--- src/rtl/cacheline_pkg.sv ---
// Shared types and sizing for the line-to-burst adaptor.
package cacheline_pkg;

    localparam int BEAT_WIDTH  = 64;
    localparam int BEATS       = 4;
    localparam int LINE_WIDTH  = BEAT_WIDTH * BEATS;
    localparam int OFFSET_BITS = 5;

    localparam logic [31:0] LINE_OFFSET_MASK = 32'((1 << OFFSET_BITS) - 1);

    typedef logic [LINE_WIDTH-1:0]    line_t;
    typedef logic [BEAT_WIDTH-1:0]    beat_t;
    typedef logic [$clog2(BEATS)-1:0] count_t;

    typedef enum logic [1:0] {
        IDLE,
        READ,
        WRITE,
        DONE
    } adaptor_state_t;

endpackage

--- src/rtl/cacheline_adaptor.sv ---
// Converts one 256-bit line read/write into a 4-beat 64-bit DRAM burst.
// Request to resp_o is 6 cycles minimum; DRAM resp_i gaps simply stall the beat count.
module cacheline_adaptor
    import cacheline_pkg::*;
(
    input  logic        clk,
    input  logic        rst,
    input  line_t       line_i,
    output line_t       line_o,
    input  logic [31:0] address_i,
    input  logic        read_i,
    input  logic        write_i,
    output logic        resp_o,
    input  beat_t       burst_i,
    output beat_t       burst_o,
    output logic [31:0] address_o,
    output logic        read_o,
    output logic        write_o,
    input  logic        resp_i
);

    adaptor_state_t state;
    count_t         count;
    line_t          wline;

    localparam count_t LAST_BEAT = count_t'(BEATS - 1);

    always_ff @(posedge clk) begin
        if (rst) begin
            state     <= IDLE;
            count     <= '0;
            wline     <= '0;
            line_o    <= '0;
            address_o <= '0;
            read_o    <= 1'b0;
            write_o   <= 1'b0;
            resp_o    <= 1'b0;
        end else begin
            resp_o <= 1'b0;
            unique case (state)
                IDLE: begin
                    // Read has priority when the arbiter raises both.
                    if (read_i) begin
                        state     <= READ;
                        count     <= '0;
                        address_o <= address_i & ~LINE_OFFSET_MASK;
                        read_o    <= 1'b1;
                    end else if (write_i) begin
                        state     <= WRITE;
                        count     <= '0;
                        address_o <= address_i & ~LINE_OFFSET_MASK;
                        wline     <= line_i;
                        write_o   <= 1'b1;
                    end
                end
                READ: begin
                    if (resp_i) begin
                        line_o[count*BEAT_WIDTH +: BEAT_WIDTH] <= burst_i;
                        count <= count + count_t'(1);
                        if (count == LAST_BEAT) begin
                            read_o <= 1'b0;
                            resp_o <= 1'b1;
                            state  <= DONE;
                        end
                    end
                end
                WRITE: begin
                    if (resp_i) begin
                        count <= count + count_t'(1);
                        if (count == LAST_BEAT) begin
                            write_o <= 1'b0;
                            resp_o  <= 1'b1;
                            state   <= DONE;
                        end
                    end
                end
                DONE: begin
                    state <= IDLE;
                end
                default: begin
                    state <= IDLE;
                end
            endcase
        end
    end

    // The beat on the bus tracks the count directly so beat 0 is present on the first WRITE cycle.
    assign burst_o = (state == WRITE) ? wline[count*BEAT_WIDTH +: BEAT_WIDTH] : '0;

endmodule
--- config.mk ---
export PLATFORM = asap7
export DESIGN_NAME = cacheline_adaptor
export DESIGN_NICKNAME = d
export VERILOG_FILES = /design/src/rtl/cacheline_pkg.sv /design/src/rtl/cacheline_adaptor.sv
export SDC_FILE = /design/constraint.sdc
export NUM_CORES = 1
export LEC_CHECK = 0
export BUFFER_PORTS_ARGS = -buffer_cell BUFx2_ASAP7_75t_R
export CAP_MARGIN = 5
export CORE_MARGIN = 1
export CORE_UTILIZATION = 54
export CORNER = TC
export CTS_CLUSTER_SIZE = 14
export DETAILED_ROUTE_END_ITERATION = 10
export PLACE_DENSITY = 0.91
export SYNTH_ARGS = -nofsm -noshare
export SYNTH_HDL_FRONTEND = slang
export SYNTH_SLANG_ARGS = --single-unit
--- constraint.sdc ---
# times in ps, capacitances in fF
create_clock -name clk -period 325 [get_ports clk]
set_input_delay 16.25 -clock clk [delete_from_list [all_inputs] [get_ports clk]]
set_output_delay 16.25 -clock clk [all_outputs]
set_load 5 [all_outputs]
* Word-level counts from Yosys, hierarchy flattened
Cells that the tools add are included.
** Storage, ports and cells
- Logic and storage cells :: 65
- Output and inout port bits :: 355
- Bits in registers :: 551
** Cells by class
- Bitwise logic cells :: 3
- $add $sub $neg :: 2
- Equality and inequality tests :: 14
- Muxes and demuxes :: 21
- Shift-type cells :: 3
- Reductions and logical operators :: 14
** Operators by type and width (count)
- $bwmux W256 :: 1
- $shift A64 B34 Y256 const A :: 1
- $shiftx A256 B9 Y64 :: 1
- $shiftx A64 B34 Y256 :: 1
- $mux W32 :: 2
- $mux W64 :: 1
- $neg A8 Y34 :: 1
- $mux W2 :: 7
- $ne A2 B2 Y1 const B :: 7
- $reduce_and A3 Y1 :: 3
- $reduce_bool A2 Y1 :: 4
- $eq A2 B2 Y1 const B :: 3
- $mux W1 :: 6
- $pmux W2 S3 :: 1
- $reduce_and A5 Y1 :: 1
- $ne A2 B1 Y1 const B :: 2
- $pmux W1 S2 :: 2
- $pmux W2 S2 :: 1
- $reduce_and A2 Y1 :: 2
- $reduce_and A4 Y1 :: 1
- $ne A3 B3 Y1 const B :: 1
- $not A1 Y1 :: 3
- $reduce_or A3 Y1 :: 1
- $add A2 B1 Y2 const B :: 1
- 3 further kinds :: 3

* Logic depth before layout (Yosys ltp)
Gate-level depths: netlist of the first run.
- Word-level depth :: 4
- Depth in mapped cells :: 8
- Depth with buffers taken out :: 4

* Least setup slack after synthesis of the first run
Ideal clock, no wire load.
- Path kind :: reg2reg
- From :: register state[1]
- To :: register line_o[229]
- Cell stages (with the launch flop) :: 8
- Buffers on the path :: 3
- Data arrival time :: 230.3 ps
- Library setup time :: 20.1 ps
- Setup slack :: 74.6 ps
- Required time :: 304.9 ps
- Path through :: DFFHQNx1 BUFx6f NAND2x2 OR4x1 BUFx3 BUFx6f NAND2x1 OA211x2
** On the way
- Longest elaborated chain between the ends :: 2
** Ends and longest elaborated chain
- start: declaration :: RTL line cacheline_adaptor.sv:22 : adaptor_state_t state;
- start signal: assignment :: RTL line cacheline_adaptor.sv:30 : state <= IDLE;
- start signal: assignment :: RTL line cacheline_adaptor.sv:44 : state <= READ;
- start signal: assignment :: RTL line cacheline_adaptor.sv:49 : state <= WRITE;
- $eq A2 B1 Y1 :: RTL line cacheline_adaptor.sv:40 : unique case (state)
- $reduce_and A2 Y1 (no source line)
- end signal: indexed assignment :: RTL line cacheline_adaptor.sv:58 : line_o[count*BEAT_WIDTH +: BEAT_WIDTH] <= burst_i;
- end: declaration :: RTL line cacheline_adaptor.sv:9 : output line_t line_o,
No other way between the ends.
A chain may end at the register's enable or synchronous reset.

* Worst setup path in the final report of the first run
- From :: register count[0]
- To :: output port burst_o[52]
** On the way
- Longest elaborated chain between the ends :: 2
** Ends and longest elaborated chain
- start: declaration :: RTL line cacheline_adaptor.sv:23 : count_t count;
- start signal: assignment :: RTL line cacheline_adaptor.sv:59 : count <= count + count_t'(1);
- start signal: assignment :: RTL line cacheline_adaptor.sv:69 : count <= count + count_t'(1);
- $shiftx A256 B9 Y64 :: RTL line cacheline_adaptor.sv:88 : assign burst_o = (state == WRITE) ? wline[count*BEAT_WIDTH +: BEAT_WIDTH] : '0;
- $mux W64 :: RTL line cacheline_adaptor.sv:88
- end: declaration :: RTL line cacheline_adaptor.sv:15 : output beat_t burst_o,
No other way between the ends.

==> run summary, run 1 <==
• number of endpoints with negative hold slack in the final report: 0
• worst clock skew on the final layout: 10.9 ps
• type of destination of the critical path: primary output
• timing startpoint of the critical path: count[0]
• Reg-to-Reg Start: state[0]
• routed via count divided by cell count: 8.09
• Register Area: 159 um^2
• diodes inserted: 0
• full die area: 748 um^2
• pin count of the biggest net entering global routing: 72
• Starting Density: 54.7%
• cell row count: 93
• Static Leakage: 535 nW
• total iterations of the first detailed-routing run: 6
• number of unique standard cell types used by synthesis: 25
• total net switching power: 1.46 mW
• main combinational cell family by area after synthesis: compound AO/OA/AOI/OAI gates
• GR Layer Usage M4: 9.87%
• number of top-level pins: 712
• clock tree from TritonCTS: built
• residual antenna-violating net count after detailed routing: 0
• Internal Pwr Total: 3.64 mW
• yosys synthesis warning count: 1
• power share of the clock group: 34.4%
• clock buffer count from CTS: 44
• clock latency on the worst-skew pair: 101 ps
• net count of the finished layout: 4917
• beginning of the worst hold path: line_i[147]
• worst hold slack: 1.16 ps
• Post-Place Worst Slack: 27.4 ps
• setup violation total in the final timing report: 107
• Clock Sink Count: 546
• most frequent standard cell in the layout excluding fill and tap cells: BUFx2
• setup repair after global routing missed its margin: yes
• end point of the most critical hold path: wline[147]
• most crowded layer after global routing: M3
• critical path type: reg -> out
• violated checks: setup timing
• synthesized instance count: 2632
• count of state elements after synthesis: 546
• area growth from synthesis to layout: 48.5%
• post-synthesis average cell area: 0.132 um^2
• Tmin final: 373 ps
• commonest register cell after synthesis: DFFHQNx1
• fraction of final layout cells sized beyond drive strength 1: 64.5%
• number of design rule violations left after detail routing: 0
• Critical Path Start Type: register
• status: complete, but fails checks
• CP Max Fanout: 23
• Synth async-reset ratio: 0%
• routed wire length per instance: 3.39 um
• fmax: 2.68 GHz
• fraction of the cycle the final worst path needs: 115%
• first-pass GRT wire length: 17100 um
• switching part of the total: 28.6%
• Core Area: 635 um^2
• worst min path class: in -> reg
• Relative slew margins: 57.2%
• setup slack of the critical path after layout: -47.9 ps
• register area share after synthesis: 45.9%
• setup slack of the worst register-to-register path: -24 ps
• filler cell count: 1659
• clock tree buffer depth: 3
• data arrival at the endpoint of the critical path: 357 ps
• Multi-input gate area: 148 um^2
• clk root buf: BUFx8
• clock edge transition at the registers on the reported setup and hold paths: 15 ps
• post-synthesis share of cell area spent on full adders, half adders and majority gates: 0%
• H-tree lvl count: 2
• HPWL reported at the end of detailed placement: 6570 um
• Vert. Die Dim: 27.3 um
• number of I/O port buffers: 701
• total power divided by cell area: 9910 nW/um^2
• max-slew violation total from the final report: 0
• portion of total power attributed to combinational logic: 21.7%
• Crit Reg-Reg Endpoint: wline[89]
• M2 layer usage reported by global route: 35.5%
• Worst Max-Slew Pin Slew: 137 ps
• all-layer global routing usage: 18.4%
• number of maximum-capacitance constraint violations: 0
• simple-gate portion of the synthesized area: 17.4%
• Reg2Reg Depth: 8
• mapped cell area: 347 um^2
• First DRT Iteration DRCs: 1535
• worst path required time: 309 ps
• x dimension of the die: 27.3 um
• instance count along the most critical hold path: 5
• post-synthesis xor/xnor area fraction: 0.0462%
• compound-cell area share of the yosys netlist: 24.7%
• maximum vdd ir drop: 6.23 mV
• vias in the first global route: 29500
• share of power burned in registers: 44.0%
• final WL: 16300 um
• highest-count cells in the layout ignoring fill and taps: BUFx2 (1963), OA211x2 (668), NAND2x1 (643), DFFHQNx1 (543), INVx1 (415)
• M3 Usage GRT: 37.5%
• grt total ovfl: 0
• weighted congestion at the end of routability-driven global placement: 0.610
• routed vias: 38900
-- cell families after synthesis --
family,after synthesis
flops,546
other cells,1
compound gates,742
xor+xnor,1
simple gates,687
buf+inv,655
-- critical path, stage by stage, from the launching register on --
cell	delay, ps
DFFHQNx3	82
BUFx12f	31
BUFx16f	27
NAND2x2	22
OA211x2	30
OA21x2	25
BUFx6f	21
-- metal layers --
layer / routed length (um) / vias to the layer above
M1: - / 12500
M2: 3670 / 18900
M3: 7610 / 5887
M4: 3110 / 1451
M5: 1760 / 55
M6: 34 / 30
M7: 88 / -
-- state kept, by name, summed over array words and instances, names as in the netlist --
name       cells
address_o     27
count          2
line_o       256
read_o         1
resp_o         1
state          2
wline        256
write_o        1
-- area by class of cell --
class                      count  area share (%)
sequential                   546            30.9
timing repair buffer        2114            32.5
multi-input combinational   1430            28.6
clock buffer                  56            2.77
tie                            5          0.0425
tap                          233            1.32
inverter                     419            3.58
clock inverter                 3           0.289
-- how the worst max path moves through the flow --
stage / to / slack, ps / cells after the start
after floorplan: line_o[229] / 75 / 7
after global placement: wline[152] / 33 / 6
after detailed placement: wline[87] / 27 / 6
after CTS: burst_o[47] / -36 / 6
after global routing: burst_o[43] / -57 / 6
final: burst_o[52] / -48 / 6
-- synth_stat cells (all sizes together), types with 2 or more instances --
| master | instances | area, um^2 |
|---|---|---|
| AND2 | 3 | 0.262 |
| AND3 | 3 | 0.262 |
| AO32 | 2 | 0.233 |
| BUF | 236 | 23.2 |
| DFFHQN | 546 | 159 |
| INV | 419 | 18.3 |
| NAND2 | 669 | 58.6 |
| NOR2 | 4 | 0.350 |
| OA21 | 69 | 7.04 |
| OA211 | 668 | 77.9 |
| OR3 | 2 | 0.175 |
| OR4 | 4 | 0.408 |
-- power by group through the flow --
stage          registers (mW)  logic [mW]  clock network [mW]
3_5_place_dp             2.28       0.652                   0
5_1_grt                  2.24        1.11                1.78
2_1_floorplan            2.27       0.520                   0
6_report                 2.24        1.11                1.75
4_1_cts                  2.23       0.844                1.69
3_3_place_gp             2.28       0.644                   0
-- through the flow --
step                      util, %  cells  total power [mW]  TNS [ps]  instance area [um^2]
after global routing         81.2   4806              5.13     -3366                   515
after floorplan                 -   2636              2.79         0                   347
after global placement       61.6   3405              2.92         0                   391
after CTS                    73.2   4179              4.76     -1713                   464
final                        81.2   4806              5.10     -2690                   515
after detailed placement     61.6   3405              2.93         0                   391
-- what timing repair did --
action / in CTS / in global routing
hold buffers: 699 / 612
setup buffers: 5 / 4
endpoints found under the setup margin: 64 / 178
pin swaps: 5 / 21
resized for setup: 162 / 118
gates cloned: 11 / 11
hold endpoints to repair: 546 / 480
Note: power is estimated with default switching activity, not from simulation.
==> inputs of run 2 (changes only) <==
--- a/config.mk
+++ b/config.mk
@@ -8,11 +8,12 @@
 export BUFFER_PORTS_ARGS = -buffer_cell BUFx2_ASAP7_75t_R
 export CAP_MARGIN = 5
 export CORE_MARGIN = 1
-export CORE_UTILIZATION = 54
+export CORE_UTILIZATION = 55
 export CORNER = TC
+export CTS_BUF_LIST = BUFx8_ASAP7_75t_R
 export CTS_CLUSTER_SIZE = 14
 export DETAILED_ROUTE_END_ITERATION = 10
-export PLACE_DENSITY = 0.91
+export PLACE_DENSITY = 0.92
 export SYNTH_ARGS = -nofsm -noshare
 export SYNTH_HDL_FRONTEND = slang
 export SYNTH_SLANG_ARGS = --single-unit
==> run 2 against run 1 <==
Against the previous run:
- the run still ends with setup timing unresolved
- clock skew is 1.4 ps lower
- global-route usage up 0.70 points
- die area is 1.7% lower
- via count shrank 2.1%
- sequential power hardly changed
- critical endpoint is now burst_o[43]
- largest cell class unchanged
- highest routed layer unchanged
==> run summary, run 2 (same netlist as run 1, synthesis figures left out) <==
• power share of the clock group: 32.9%, -1.5 points
• maximum vdd ir drop: 4.12 mV, -34%
• worst path required time: 309 ps, about the same
• H-tree lvl count: 2, unchanged
• switching part of the total: 28.8%, +0.26 points
• highest-count cells in the layout ignoring fill and taps: BUFx2 (1711), OA211x2 (668), NAND2x1 (639), DFFHQNx1 (544), INVx1 (440)
• total net switching power: 1.44 mW, -1.3%
• data arrival at the endpoint of the critical path: 363 ps, +7 ps
• critical path type: reg -> out
• grt total ovfl: 0, unchanged
• Crit Reg-Reg Endpoint: wline[216]
• diodes inserted: 0, unchanged
• residual antenna-violating net count after detailed routing: 0, unchanged
• routed wire length per instance: 3.53 um, +4.1%
• max-slew violation total from the final report: 0, unchanged
• standard cell area after detailed placement: 390 um^2, -0.25%
• all-layer global routing usage: 19.2%, +0.70 points
• x dimension of the die: 27.1 um, -0.85%
• end point of the most critical hold path: wline[203]
• Reg-to-Reg Start: state[1]
• cell row count: 92, -1.1%
• clock tree from TritonCTS: built
• Critical Path Start Type: register
• type of destination of the critical path: primary output
• worst clock skew on the final layout: 9.49 ps, -1.43 ps
• Design Power: 4.99 mW, -2.2%
• total iterations of the first detailed-routing run: 5, -1
• total power divided by cell area: 9840 nW/um^2, -0.70%
• net count of the finished layout: 4733, -3.7%
• instance count along the most critical hold path: 5, unchanged
• full die area: 735 um^2, -1.7%
• fraction of the cycle the final worst path needs: 117%, +2.1 points
• Relative slew margins: 55.1%, -2.1 points
• portion of total power attributed to combinational logic: 22.4%, +0.7 points
• share of power burned in registers: 44.7%, +0.7 points
• Tmin final: 380 ps, +6.68 ps
• pin count of the biggest net entering global routing: 103, +43%
• area growth from synthesis to layout: 46.3%
• Vert. Die Dim: 27.1 um, -0.85%
• Reg2Reg Depth: 8, unchanged
• first-pass GRT wire length: 17600 um, +2.7%
• clock tree buffer depth: 3, unchanged
• status: complete, but fails checks
• fmax: 2.63 GHz, -1.8%
• number of top-level pins: 712, unchanged
• biggest regs: line_o x256, wline x256, address_o x27
• number of endpoints with negative hold slack in the final report: 0, unchanged
• clock buffer count from CTS: 61, +39%
• worst min path class: in -> reg
• clk root buf: BUFx8
• vias in the first global route: 30100, +2.2%
• Worst Max-Slew Pin Slew: 144 ps, +6.70 ps
• setup TNS: -2982 ps, -292 ps
• weighted congestion at the end of routability-driven global placement: 0.615, +0.82%
• Clock Sink Count: 546, unchanged
• number of I/O port buffers: 701, unchanged
• First DRT Iteration DRCs: 1284, -16%
• final WL: 16300 um, -0.11%
• setup slack of the critical path after layout: -54.6 ps, -6.68 ps
• clock edge transition at the registers on the reported setup and hold paths: 19 ps, +4 ps
• most frequent standard cell in the layout excluding fill and tap cells: BUFx2
• fraction of final layout cells sized beyond drive strength 1: 62.9%, -1.6 points
• HPWL reported at the end of detailed placement: 6510 um, -0.91%
• number of maximum-capacitance constraint violations: 0, unchanged
• number of design rule violations left after detail routing: 0, unchanged
• violated checks: setup timing
• setup violation total in the final timing report: 91, -15%
• routed vias: 38100, -2.1%
• clock latency on the worst-skew pair: 96 ps, -5 ps
• Non-Filler Cell Area, Final: 507 um^2, -1.5%
• Static Leakage: 540 nW, +1.1%
• routed via count divided by cell count: 8.26, +2.0%
• setup repair after global routing missed its margin: yes
• Internal Pwr Total: 3.55 mW, -2.6%
• beginning of the worst hold path: line_i[203]
• filler cell count: 1576, -5.0%
• CP Max Fanout: 16, -30%
• Core Area: 622 um^2, -1.9%
• setup slack of the worst register-to-register path: -11 ps, +13 ps
• Starting Density: 55.7%, +1.1 points
run 2: timing repair:
item                                   in CTS  in global routing
setup buffers                              11                  6
gates cloned                               21                 36
endpoints found under the hold margin     546                324
pin swaps                                  20                 40
hold buffers                              703                368
setup endpoints to repair                  64                293
resized for setup                         132                202
run 2: power groups by stage:
stage / clock network [mW] / logic [mW] / registers, mW
floorplan: 0 / 0.520 / 2.27
global placement: 0 / 0.650 / 2.28
detailed placement: 0 / 0.657 / 2.28
CTS: 1.56 / 0.867 / 2.22
global route: 1.66 / 1.12 / 2.23
finish: 1.64 / 1.12 / 2.23
run 2: routing by layer:
metal,GRT usage [%],wire [um]
M6,0.237,64
M7,0.0912,99
M5,8.36,1720
M2,37.3,3770
M3,38.7,7610
M4,9.57,2990
run 2: critical path, stage by stage, from the launching register on:
cell and delay (ps):
DFFHQNx3 82, BUFx6f 29, BUFx16f 24, BUFx12f 24, NAND2x1 19, OA211x2 34
OA21x2 25, BUFx6f 19
run 2: worst max path at each step:
| stage | slack, ps | cells past startpoint | startpoint | end |
|---|---|---|---|---|
| finish | -55 | 7 | count[0] | burst_o[43] |
| CTS | -39 | 6 | count[0] | burst_o[38] |
| global placement | 9 | 5 | count[0] | burst_o[24] |
| global route | -63 | 4 | count[1] | burst_o[3] |
| detailed placement | 5 | 5 | count[0] | burst_o[24] |
| floorplan | 75 | 7 | state[1] | line_o[229] |
run 2: layout make-up:
class / instances / area [um^2] / area share, %
multi-input combinational: 1430 / 148 / 29.1
tie: 5 / 0.219 / 0.0431
clock buffer: 78 / 13.6 / 2.69
timing repair buffer: 1913 / 160 / 31.6
clock inverter: 36 / 2.38 / 0.468
sequential: 546 / 159 / 31.4
tap: 184 / 5.37 / 1.06
inverter: 419 / 18.4 / 3.63
run 2: stage by stage:
| step | setup WS [ps] | util (%) | hold slack (ps) | instances |
|---|---|---|---|---|
| 2_1_floorplan | 74.6 | - | 11.9 | 2636 |
| 3_3_place_gp | 9.17 | 62.6 | 41.6 | 3353 |
| 3_5_place_dp | 5.32 | 62.6 | 42.5 | 3353 |
| 4_1_cts | -39.3 | 74.9 | -48.2 | 4202 |
| 5_1_grt | -62.6 | 81.5 | -3.21 | 4611 |
| 6_report | -54.6 | 81.5 | 0.391 | 4611 |
==> inputs of run 3 (changes only) <==
==> config.mk (replaced) <==
export PLATFORM = asap7
export DESIGN_NAME = cacheline_adaptor
export DESIGN_NICKNAME = d
export VERILOG_FILES = /design/src/rtl/cacheline_pkg.sv /design/src/rtl/cacheline_adaptor.sv
export SDC_FILE = /design/constraint.sdc
export NUM_CORES = 1
export LEC_CHECK = 0
export CAP_MARGIN = 5
export CORE_MARGIN = 1
export CORE_UTILIZATION = 56
export CORNER = TC
export CTS_BUF_LIST = BUFx8_ASAP7_75t_R
export CTS_CLUSTER_SIZE = 14
export DETAILED_ROUTE_END_ITERATION = 10
export DONT_BUFFER_PORTS = 1
export PLACE_DENSITY = 0.83
export SYNTH_ARGS = -nofsm -noshare
export SYNTH_HDL_FRONTEND = slang
export SYNTH_SLANG_ARGS = --single-unit
==> run 3 against run 2 <==
Against the previous run:
- the flow finishes with violations (hold timing, setup timing)
- die area down 1.7%
- non-clock buffer count decreased by 604
- final cell count decreased by 13%
- fmax increased by 8.6%
- core utilization down 8.1 points
==> run summary, run 3 (same netlist as run 1, synthesis figures left out) <==
• highest-count cells in the layout ignoring fill and taps: BUFx2 (1225), OA211x2 (668), NAND2x1 (661), DFFHQNx1 (544), INVx1 (443)
• weighted congestion at the end of routability-driven global placement: 0.621, +0.93%
• net count of the finished layout: 4134, -13%
• Worst Max-Slew Pin Slew: 151 ps, +7.74 ps
• worst path required time: 309 ps, about the same
• Reg-to-Reg Start: state[0]
• fraction of final layout cells sized beyond drive strength 1: 56.3%, -6.6 points
• clock tree buffer depth: 3, unchanged
• number of I/O port buffers: 0, -100%
• all-layer global routing usage: 15.8%, -3.4 points
• count of placed standard cells in the final layout, fillers left out: 4003, -13%
• most frequent standard cell in the layout excluding fill and tap cells: BUFx2
• grt total ovfl: 0, unchanged
• status: complete, but fails checks
• Clock Sink Count: 546, unchanged
• cell breakdown of the critical path: BUFx12f, BUFx12f, NAND2x1, OA211x2, OA21x2
• Starting Density: 56.8%, +1.1 points
• violated checks: hold timing, setup timing
• M2 layer usage reported by global route: 30.8%, -6.6 points
• full die area: 723 um^2, -1.7%
• x dimension of the die: 26.9 um, -0.83%
• vias in the first global route: 24800, -18%
• number of design rule violations left after detail routing: 0, unchanged
• GR Layer Usage M4: 10.1%, +0.51 points
• setup slack of the worst register-to-register path: -7 ps, +3 ps
• Tmin final: 349 ps, -30.2 ps
• Crit Reg-Reg Endpoint: wline[201]
• Non-Filler Cell Area, Final: 448 um^2, -12%
• max-slew violation total from the final report: 0, unchanged
• placed instance count: 2646, -21%
• number of endpoints with negative hold slack in the final report: 104, +104
• fmax: 2.86 GHz, +8.6%
• number of maximum-capacitance constraint violations: 0, unchanged
• clock latency on the worst-skew pair: 93 ps, -3 ps
• pin count of the biggest net entering global routing: 84, -18%
• setup slack of the critical path after layout: -24.4 ps, +30.2 ps
• clk root buf: BUFx8
• Largest stage delay, worst path: 80 ps, -2 ps
• Vert. Die Dim: 26.9 um, -0.83%
• clock edge transition at the registers on the reported setup and hold paths: 16 ps, -3 ps
• fraction of the cycle the final worst path needs: 108%, -9.3 points
• clock buffer count from CTS: 66, +8.2%
• instance count along the most critical hold path: 2, -3
• most crowded layer after global routing: M2
• H-tree lvl count: 3, +1
• data arrival at the endpoint of the critical path: 333 ps, -30 ps
• final WL: 12600 um, -23%
• M3 Usage GRT: 30.0%, -8.6 points
• Core Area: 610 um^2, -1.9%
• beginning of the worst hold path: line_i[61]
• CP Max Fanout: 24, +8
• Reg2Reg Depth: 8, unchanged
• routed via count divided by cell count: 8.14, -1.3%
• Static Leakage: 434 nW, -20%
• cell repeated most along the worst path: BUFx12f
• category of cells accounting for the largest share of critical-path delay: flip-flops
• routed vias: 32600, -14%
• worst min path class: in -> reg
• diodes inserted: 0, unchanged
• setup violation total in the final timing report: 80, -12%
• clock tree from TritonCTS: built
• setup TNS: -963 ps, +2020 ps
• biggest regs: line_o x256, wline x256, address_o x27
• type of destination of the critical path: primary output
• Critical Path Slowest Stage Cell: DFFHQNx3
• number of top-level pins: 712, unchanged
• First DRT Iteration DRCs: 1106, -14%
• HPWL reported at the end of detailed placement: 6080 um, -6.6%
• total iterations of the first detailed-routing run: 7, +2
• setup repair after global routing missed its margin: yes
• Design Power: 4.70 mW, -5.8%
• Relative slew margins: 52.7%, -2.4 points
• residual antenna-violating net count after detailed routing: 0, unchanged
• worst hold slack: -41.9 ps, -42.3 ps
• critical path type: reg -> out
• first-pass GRT wire length: 14500 um, -17%
• end point of the most critical hold path: wline[61]
• total power divided by cell area: 10500 nW/um^2, +6.8%
• worst clock skew on the final layout: 7.97 ps, -1.52 ps
• critical path buffer and inverter count: 2, -2
• standard cell area after detailed placement: 337 um^2, -14%
• Critical Path Start Type: register
• routed wire length per instance: 3.15 um, -11%
• maximum vdd ir drop: 3.89 mV, -5.6%
• area growth from synthesis to layout: 29.1%
• cell row count: 91, -1.1%
## run 3: cell types whose count changed in the layout (fill, tap and decap cells not counted), moves of 7 or more
cell	before	now
BUFx4f	15	6
BUFx8	82	75
BUFx2	1711	1225
BUFx6f	80	30
BUFx3	42	27
NAND2x2	30	8
BUFx12f	36	7
BUFx16f	19	5
NAND2x1	639	661
## run 3: how the worst max path moves through the flow
stage	cells past startpoint	from	slack [ps]	end
6_report	5	count[0]	-24	burst_o[19]
5_1_grt	5	count[0]	-34	burst_o[18]
4_1_cts	5	count[0]	-18	burst_o[37]
3_5_place_dp	5	count[0]	29	line_o[35]
3_3_place_gp	5	count[0]	34	line_o[22]
2_1_floorplan	7	state[1]	75	line_o[229]
## run 3: cell type report
cell class / count / area, um^2
repair buffers: 1309 / 102
fillers: 1743 / 163
well taps: 182 / 5.31
clock inverters: 38 / 3.05
inverters: 419 / 18.4
clock buffers: 74 / 12.9
flip-flops and latches: 546 / 159
multi-input cells: 1430 / 146
tie cells: 5 / 0.219
## run 3: worst register-to-register path: stages (launching register included)
cell	delay (ps)
DFFHQNx1	56
BUFx3	27
NAND2x1	14
OR3x1	36
BUFx6f	28
BUFx6f	37
NAND2x1	66
OA211x2	31
BUFx2	21
## run 3: power by group
part           switching [mW]  total [mW]  internal, mW
Clock                   0.784        1.59         0.804
Sequential             0.0890        2.23          2.14
Combinational           0.442       0.890         0.447
Total                    1.31        4.70          3.39
## run 3: through the flow
stage / utilization (%) / worst slack, ps / hold slack, ps
4_1_cts: 65.1 / -17.8 / -64.4
3_5_place_dp: 55.2 / 29.4 / 14.9
5_1_grt: 73.4 / -34.3 / -47.1
2_1_floorplan: - / 74.6 / 11.9
6_report: 73.4 / -24.4 / -41.9
3_3_place_gp: 55.2 / 34.0 / 14.7
## run 3: repair_timing
item	CTS	global route
hold buffers	556	669
resized for setup	43	30
cloned	8	4
pin swaps	27	8
setup buffers	7	1
endpoints found under the hold margin	546	301
endpoints found under the setup margin	64	93
## run 3: routing by layer
metal	wire [um]	share of wire, %	up-vias
M1	-	-	11000
M2	3180	25	16300
M3	6080	48	4398
M4	2250	18	904
M5	1070	8.5	15
M6	6	0.048	8
M7	16	0.13	-
